`src/rtl/program_loader.sv`:
```
// program_loader: writer side of the instruction-memory interface.
//   Accepts a program as a valid/ready byte stream:
//     COUNT (N), then N words sent high byte first, then CHECK (XOR of the 2N word bytes).
//   Writes word k to instruction memory at address k, for k = 0..N-1.
//   After a good checksum it asserts cpu_run, which releases the core from hold.
// Ports:
//   clk, rst_n             clock, asynchronous active-low reset
//   start                  one-cycle pulse that opens a load session (from IDLE/DONE/ERR)
//   in_valid/in_data       byte source; in_ready is the loader's accept strobe
//   imem_we/addr/wdata     registered write port; we is high one cycle per word
//   cpu_run, done, error   session status, decoded from the state register
// ADDR_W is expected to be 8 or less, because N is a single byte.
module program_loader #(
    parameter int ADDR_W = 6
) (
    input  logic              clk,
    input  logic              rst_n,
    input  logic              start,
    input  logic              in_valid,
    input  logic [7:0]        in_data,
    output logic              in_ready,
    output logic              imem_we,
    output logic [ADDR_W-1:0] imem_addr,
    output logic [15:0]       imem_wdata,
    output logic              cpu_run,
    output logic              done,
    output logic              error
);
    typedef enum logic [2:0] {
        S_IDLE, S_COUNT, S_HI, S_LO, S_CHECK, S_DONE, S_ERR
    } state_t;

    localparam logic [8:0] DEPTH = 9'(1 << ADDR_W);

    state_t            state, next_state;
    logic [ADDR_W-1:0] addr;
    logic [7:0]        count;
    logic [7:0]        chk;
    logic [7:0]        hi;
    logic              xfer;
    logic              count_bad;
    logic              last_word;

    // Status outputs are Moore decodes of the state register. Reset therefore
    // clears them immediately, and no path exists from in_valid to in_ready.
    assign in_ready  = (state == S_COUNT) || (state == S_HI) ||
                       (state == S_LO)    || (state == S_CHECK);
    assign done      = (state == S_DONE);
    assign cpu_run   = (state == S_DONE);
    assign error     = (state == S_ERR);

    assign xfer      = in_valid && in_ready;
    // The count check is done at 9 bits, so N == depth is accepted.
    assign count_bad = (in_data == 8'd0) || ({1'b0, in_data} > DEPTH);
    assign last_word = (8'(addr) == count - 8'd1);

    always_ff @(posedge clk or negedge rst_n) begin
        if (!rst_n) state <= S_IDLE;
        else        state <= next_state;
    end

    always_comb begin
        next_state = state;
        case (state)
            S_IDLE:  if (start) next_state = S_COUNT;
            S_COUNT: if (xfer)  next_state = count_bad ? S_ERR : S_HI;
            S_HI:    if (xfer)  next_state = S_LO;
            S_LO:    if (xfer)  next_state = last_word ? S_CHECK : S_HI;
            S_CHECK: if (xfer)  next_state = (in_data == chk) ? S_DONE : S_ERR;
            S_DONE:  if (start) next_state = S_COUNT;
            S_ERR:   if (start) next_state = S_COUNT;
            default:            next_state = S_IDLE;
        endcase
    end

    // Datapath. The write is registered, so it lands in the cycle after the
    // low-byte handshake. That cycle overlaps the next HI or the CHECK byte,
    // so a continuous stream never stalls.
    always_ff @(posedge clk or negedge rst_n) begin
        if (!rst_n) begin
            addr       <= '0;
            count      <= '0;
            chk        <= '0;
            hi         <= '0;
            imem_we    <= 1'b0;
            imem_addr  <= '0;
            imem_wdata <= '0;
        end else begin
            imem_we <= 1'b0;
            if (xfer) begin
                case (state)
                    S_COUNT: if (!count_bad) begin
                        count <= in_data;
                        addr  <= '0;
                        chk   <= '0;
                    end
                    S_HI: begin
                        hi  <= in_data;
                        chk <= chk ^ in_data;
                    end
                    S_LO: begin
                        chk        <= chk ^ in_data;
                        imem_we    <= 1'b1;
                        imem_addr  <= addr;
                        imem_wdata <= {hi, in_data};
                        // addr stops at N-1 and never wraps.
                        if (!last_word) addr <= addr + 1'b1;
                    end
                    default: ;
                endcase
            end
        end
    end
endmodule
```
`config.mk`:
```
export PLATFORM = ihp-sg13g2
export DESIGN_NAME = program_loader
export DESIGN_NICKNAME = d
export VERILOG_FILES = /design/src/rtl/program_loader.sv
export SDC_FILE = /design/constraint.sdc
export NUM_CORES = 1
export LEC_CHECK = 0
export BUFFER_PORTS_ARGS = -buffer_cell sg13g2_buf_4
export CORE_MARGIN = 20
export CORE_UTILIZATION = 34
export CTS_CLUSTER_DIAMETER = 60
export DETAILED_ROUTE_END_ITERATION = 10
export SKIP_LAST_GASP = 1
export SLEW_MARGIN = 10
export SYNTH_ARGS = -nofsm -noshare
export SYNTH_HDL_FRONTEND = slang
export SYNTH_SLANG_ARGS = --single-unit
```
`constraint.sdc`:
```
create_clock -name clk -period 1.6 [get_ports clk]
set_clock_uncertainty 0.2 [all_clocks]
set_input_delay 0.08 -clock clk [delete_from_list [all_inputs] [get_ports clk]]
set_output_delay 0.08 -clock clk [all_outputs]
set_load 0.01 [all_outputs]
```
==> results of run 1 <==
==> routing by layer <==
metal / part of all wire / vias to the layer above
Metal5: 0 / -
Metal3: 0.45 / 24
Metal4: 0.011 / 0
Metal2: 0.54 / 913
Metal1: - / 1126
==> power by group through the flow <==
stage / logic [mW] / registers (mW) / clock network, mW
floorplan: 1.17 / 3.10 / 0
global placement: 1.81 / 3.13 / 0
detailed placement: 1.84 / 3.14 / 0
CTS: 1.86 / 3.12 / 0.503
global route: 2.08 / 3.17 / 0.548
finish: 1.90 / 3.11 / 0.491
==> metrics by stage <==
| stage | hold WS, ns | std cells | instance area, um^2 | setup TNS (ns) | setup slack, ns |
|---|---|---|---|---|---|
| 2_1_floorplan | -0.02299 | 255 | 5153 | 0 | 0.1376 |
| 3_3_place_gp | 0.08833 | 311 | 5817 | 0 | 0.06790 |
| 3_5_place_dp | 0.08939 | 311 | 5817 | 0 | 0.02257 |
| 4_1_cts | 0.1137 | 331 | 6127 | 0 | 0.0005244 |
| 5_1_grt | 0.1264 | 339 | 6213 | -0.02291 | -0.01224 |
| 6_report | 0.1087 | 339 | 6213 | 0 | 0.04026 |
==> cell usage in the layout (no fill, tap or decap), types with 2 or more instances in the layout <==
cell / count
nand2_1: 10
nor4_1: 2
a21oi_1: 4
nor2_1: 13
buf_2: 6
xnor2_1: 12
mux2_1: 46
buf_4: 48
nand3b_1: 2
nand2b_1: 3
o21ai_1: 24
nand4_1: 4
nor2b_1: 9
buf_1: 27
a221oi_1: 4
dfrbpq_1: 55
dlygate4sd3_1: 11
a21o_1: 2
nor4_2: 3
nor3_2: 2
inv_1: 7
mux2_2: 2
or4_1: 3
or2_1: 3
nor3_1: 4
nand3_1: 5
a22oi_1: 4
and2_1: 13
or3_1: 4
==> final timing paths <==
check	start	endpoint	slack [ns]	depth (start not counted)
setup / recovery	in_data[5]	chk[2]	0.04	9
hold / removal	count[7]	count[7]	0.11	1
setup reg to reg	count[1]	state[1]	0.06	7
hold reg to reg	count[7]	count[7]	0.11	1
max in group asynchronous	rst_n	imem_addr[2]	0.51	4
min in group asynchronous	rst_n	imem_wdata[4]	0.23	2
==> worst reg2reg max path, delay by kind of cell, from the launching register on <==
family / cells / stage delay [ns]
and+or+nand+nor: 2 / 0.41
DFF: 1 / 0.21
AOI/OAI and AO/OA: 3 / 0.36
muxes: 1 / 0.15
buffers and inverters: 1 / 0.08
==> state kept, by name, summed over array words and instances, names as in the netlist <==
register	flops
addr	6
chk	8
count	8
hi	8
imem_addr	6
imem_wdata	16
imem_we	1
state	3
==> layout make-up <==
cell class                 instances  area [um^2]
timing repair buffer              84         1020
multi-input combinational        182         2272
fill                             862         8187
inverter                           8        45.36
sequential                        56         2745
clock buffer                       9        130.6
==> cells by family (layout without fill, tap and decap cells) <==
| logic type | after synthesis | in the layout | share of synthesized area |
|---|---|---|---|
| multiplexers | 48 | 48 | 0.1697 |
| AO/OA/AOI/OAI | 39 | 39 | 0.07673 |
| AND/OR/NAND/NOR | 82 | 82 | 0.1570 |
| XOR/XNOR | 13 | 13 | 0.03662 |
| flip-flops | 56 | 56 | 0.5324 |
| buffers and inverters | 17 | 101 | 0.02747 |
==> timing repair <==
item | CTS | global route
endpoints found under the setup margin | 0 | 15
hold buffers | 11 | 0
gates resized for setup | 0 | 3
hold endpoints to repair | 36 | 0
setup buffers | 0 | 8
==> flow_metrics.tcl, run 1 <==
set metrics [dict create \
    grtUsagemetal2 0.1125 \
    routed_via_density 6.086 \
    path_clk_slew_ns 0.05 \
    ant_nets 0 \
    post-route-util 0.4315 \
    overflow 0 \
    timing.fmax_mhz 641.1 \
    dr.pass1.iters 4 \
    status "finished, final reports clean" \
    dp_hpwl_mm 6.781 \
    routed_wl_mm 9.009 \
    core_area_um2 14400 \
    root_buffer "buf_4" \
    antenna_found_initial 0 \
    io_pins 39 \
    critPathBufInv 3 \
    clock_power_share 0.089 \
    pwr-share-seq 0.565 \
    wl_metal4_um 97 \
    ys_top_cells_by_count "56 x dfrbpq_1, 46 x mux2_1, 24 x o21ai_1" \
    layout.nets 353 \
    yosysSeqAreaShare 0.5324 \
    synth.avg_cell_area_um2 20.21 \
    path_max_fanout 8 \
    ys.warnings.count 1 \
    syn-num-nets 267 \
    drive_gt1_frac 0.1947 \
    p_per_area_nw_per_um2 885.9 \
    htree_levels 3 \
    drv_fanout 0 \
    use_metal3 0.07914 \
    drcViolationCount 0 \
    die_y_um 163.1 \
    grt_start_max_net_pins 9 \
    cp.arrival_ns 1.48 \
    cts_tree "built" \
    hold_class "flip-flop to flip-flop" \
    worstSkewPairLatency_ns 0.23 \
    grt.total_usage 0.04698 \
    clock_sinks 56 \
    switching_share 0.2503 \
    die_w_um 163.1 \
    cpMaxStageDelayCell "dlygate4sd3_1" \
    cp.required_ns 1.52 \
    syn_area_um2 5153 \
    finalCriticalPeriod_ns 1.560 \
    switchingPower_mw 1.377 \
    start_kind "primary input" \
    leakage_nw 550.1 \
    tightest_slew_ns 0.3119 \
    synth_area_leader_cell "dfrbpq_1" \
    grt_pass1_wl_mm 14.19 \
    tap_cells 0 \
    relSlewSlack 0.8756 \
    first_global_vias 2169 \
    dieArea_um2 26600 \
    drt_iter0_markers 73 \
    cts_buffer_depth 2 \
    p_int_mw 4.126 \
    cp_common_cell "o21ai_1" \
    wl_metal3_mm 4.069 \
    drt-metal2-wl_mm 4.842 \
    worst-setup-path-type "primary input to flip-flop" \
    yosysUniqueCellTypes 33 \
    synth_most_common_cell "dfrbpq_1" \
    synth_top_area_share 0.5324 \
    cp_top_family "buffers and inverters" \
    io_buffers 38 \
    grt_use_metal4 0 \
    peakVddDrop_v 0.009044 \
    syn_to_final_growth_pct 20.56 \
    finalCritPeriodShare 0.9748 \
    start_util 0.3579 \
    cap_violations 0 \
    ys_dominant_reg_cell "dfrbpq_1" \
    cts_inserted_buffers 9 \
    routabilityCongestion 0.5076 \
    antenna_cells 0 \
    top_usage_layer "Metal2" \
    slew_viol_final 0 \
    worstPathCellList "dlygate4sd3_1 -> buf_4 -> or4_1 -> o21ai_1 -> nand4_1 -> a21oi_2 -> buf_8 -> o21ai_1 -> mux2_1" \
    p_comb_frac 0.346 \
    power_mw 5.504 \
    wl_per_cell_um 26.58 \
    setup_viol 0 \
    rows 31 \
    vias 2063 \
    end_kind "flip-flop" \
    hold_violations 0 \
    synthTopCellsByArea "dfrbpq_1 53%, mux2_1 16%, o21ai_1 4.2%" \
    synthCells 255 \
    cpPeakStageDelay_ns 0.36 \
    ys_seq_elements 56 \
]
Note: power is estimated with default switching activity, not from simulation.
==> run 2, diff against run 1 <==
--- a/config.mk
+++ b/config.mk
@@ -5,13 +5,13 @@
 export SDC_FILE = /design/constraint.sdc
 export NUM_CORES = 1
 export LEC_CHECK = 0
+export ABC_AREA = 1
 export BUFFER_PORTS_ARGS = -buffer_cell sg13g2_buf_4
 export CORE_MARGIN = 20
 export CORE_UTILIZATION = 34
-export CTS_CLUSTER_DIAMETER = 60
 export DETAILED_ROUTE_END_ITERATION = 10
 export SKIP_LAST_GASP = 1
-export SLEW_MARGIN = 10
+export SLEW_MARGIN = 20
 export SYNTH_ARGS = -nofsm -noshare
 export SYNTH_HDL_FRONTEND = slang
 export SYNTH_SLANG_ARGS = --single-unit
==> run 2 against run 1 <==
First-iteration DRC count increased by 96%; die area decreased by 3.2%; register-to-register slack improved by 0.10 ns; design area decreased by 5.6%; setup slack improved by 0.070 ns; clock power about the same; synthesized cell count increased by 18%; via count increased by 3.5%.
==> flow_metrics.tcl, run 2 <==
set metrics [dict create \
    grt_pass1_wl_mm 13.51 \
    finalCriticalPeriod_ns 1.490 \
    min_to "state[2]" \
    top_register "imem_wdata" \
    syn_area_um2 4935 \
    p_per_area_nw_per_um2 837.7 \
    setup-tns-final_ns 0 \
    yosysSeqAreaShare 0.5559 \
    cap_violations 0 \
    yosysUniqueCellTypes 26 \
    wl_metal3_mm 3.854 \
    overflow 0 \
    drt_iter0_markers 143 \
    vias 2135 \
    switching_share 0.2550 \
    fin_area_um2 5862 \
    end_kind "flip-flop" \
    grt.total_usage 0.04525 \
    worstSkewPairLatency_ns 0.24 \
    ys_top_cells_by_count "56 x dfrbpq_1, 53 x nand2_1, 35 x inv_1" \
    wl_metal4_um 74 \
    largest_reg_flops 16 \
    drive_gt1_frac 0.1782 \
    routed_wl_mm 8.416 \
    cp.required_ns 1.51 \
    synthTopCellsByArea "dfrbpq_1 56%, nand2_1 7.8%, nor2_1 5.0%" \
    hold_class "primary input to flip-flop" \
    layout_common_cells "56 x dfrbpq_1, 53 x nand2_1, 49 x buf_4, 35 x inv_1, 33 x nor2_1" \
    pwr-share-seq 0.599 \
    synth.avg_cell_area_um2 16.34 \
    cts_buffer_depth 2 \
    layout.nets 390 \
    tap_cells 0 \
    drcViolationCount 0 \
    slew_viol_final 0 \
    clock_power_share 0.100 \
    cts_inserted_buffers 9 \
    timing.fmax_mhz 671.2 \
    path_clk_slew_ns 0.05 \
    cts_tree "built" \
    rows 31 \
    root_buffer "buf_4" \
    r2r_setup_slack_ns 0.16 \
    hold_violations 0 \
    syn_to_final_growth_pct 18.79 \
    drv_fanout 0 \
    fillers 873 \
    wl_per_cell_um 22.38 \
    antenna_found_initial 0 \
    switchingPower_mw 1.252 \
    worst-setup-path-type "primary input to flip-flop" \
    p_int_mw 3.658 \
    ys_seq_elements 56 \
    r2r_cells 12 \
    ant_nets 0 \
    synth_top_area_share 0.5559 \
    first_global_vias 2205 \
    p_comb_frac 0.301 \
    relSlewSlack 0.9067 \
    drt-metal2-wl_mm 4.487 \
    core_area_um2 14060 \
    htree_levels 3 \
    cp.arrival_ns 1.40 \
    dr.pass1.iters 4 \
    r2r_end "addr[2]" \
    dp_hpwl_mm 6.599 \
    setup_viol 0 \
    synthCells 302 \
    hold_depth 5 \
    start_util 0.3510 \
    path_max_fanout 8 \
    ys.warnings.count 1 \
    synth_area_leader_cell "dfrbpq_1" \
    place_area_um2 5550 \
    routed_via_density 5.678 \
    finalCritPeriodShare 0.9312 \
    io_pins 39 \
    clock_sinks 56 \
    mostFrequentLayoutCell "dfrbpq_1" \
    status "finished, final reports clean" \
    synth_most_common_cell "dfrbpq_1" \
    r2r-start "count[1]" \
    start_kind "primary input" \
    io_buffers 38 \
    leakage_nw 541.5 \
    ys_dominant_reg_cell "dfrbpq_1" \
    die_y_um 160.5 \
    die_w_um 160.5 \
    syn-num-nets 314 \
    routabilityCongestion 0.4973 \
    tightest_slew_ns 0.2339 \
    hp-start "start" \
    dieArea_um2 25750 \
    antenna_cells 0 \
    grt_start_max_net_pins 9 \
    peakVddDrop_v 0.008092 \
]
run 2: cell count changes after synthesis, sizes merged, moves of 12 or more:
cell / delta
nand2: +46
nor2: +23
and2: -13
inv: +30
a21oi: +12
nand3: +14
mux2: -38
run 2: per-stage QoR:
stage                     instances  worst slack [ns]  hold WS, ns  power (mW)  utilization
after floorplan                 302            0.3045     -0.02299       3.831            -
after global placement          356            0.1226      0.06358       4.405       0.3947
after detailed placement        356           0.09522      0.06505       4.432       0.3947
after CTS                       375           0.05857      0.02015       4.951       0.4156
after global routing            376         -0.005229      0.05851       5.203       0.4169
final                           376            0.1101      0.03082       4.911       0.4169
run 2: cell type report:
| class | count | area, um^2 | share of cell area |
|---|---|---|---|
| timing repair buffer | 74 | 930.8 | 0.1588 |
| multi-input combinational | 199 | 1845 | 0.3148 |
| clock buffer | 9 | 130.6 | 0.02228 |
| inverter | 38 | 212.3 | 0.03621 |
| sequential | 56 | 2743 | 0.4680 |
run 2: power groups by stage:
| stage | Combinational [mW] | Clock [mW] | Sequential [mW] |
|---|---|---|---|
| finish | 1.48 | 0.493 | 2.94 |
| global route | 1.65 | 0.565 | 2.99 |
| CTS | 1.49 | 0.517 | 2.94 |
| detailed placement | 1.46 | 0 | 2.97 |
| global placement | 1.45 | 0 | 2.96 |
| floorplan | 0.869 | 0 | 2.96 |
run 2: timing repair:
action / CTS / global route
resized for setup: 0 / 4
endpoints found under the hold margin: 42 / 0
setup buffers: 0 / 1
hold buffers: 10 / 0
setup endpoints to repair: 0 / 23
run 2: worst max path at each step:
| stage | startpoint | to | slack, ns | cells past startpoint |
|---|---|---|---|---|
| 2_1_floorplan | count[1] | addr[1] | 0.30 | 10 |
| 5_1_grt | in_data[2] | chk[2] | -0.005 | 12 |
| 6_report | in_data[2] | chk[1] | 0.11 | 12 |
| 3_3_place_gp | state[2] | imem_wdata[6] | 0.12 | 9 |
| 3_5_place_dp | state[2] | imem_wdata[7] | 0.1 | 9 |
| 4_1_cts | state[1] | imem_wdata[7] | 0.06 | 8 |
run 2: worst max-delay path: stages:
cell and delay [ns]:
dlygate4sd3_1 0.36, buf_4 0.09, nor2_1 0.06, nand3_1 0.10, a21oi_1 0.09, nand2_1 0.09, nand2_1 0.07, nand2_2 0.09
nor2b_2 0.09, buf_2 0.14, nand3_1 0.08, o21ai_1 0.05
run 2: routing by layer:
layer | part of all wire | up-vias | track usage
Metal5 | 0 | - | 0
Metal4 | 0.0088 | 0 | 0
Metal1 | - | 1172 | -
Metal3 | 0.46 | 16 | 0.07370
Metal2 | 0.53 | 947 | 0.1116
run 2: logic make-up after synthesis:
family | after synthesis | share of synthesized area
xor+xnor | 12 | 0.03529
simple gates | 133 | 0.2199
flops | 56 | 0.5559
mux | 10 | 0.03676
compound gates | 44 | 0.08124
buf+inv | 47 | 0.07096
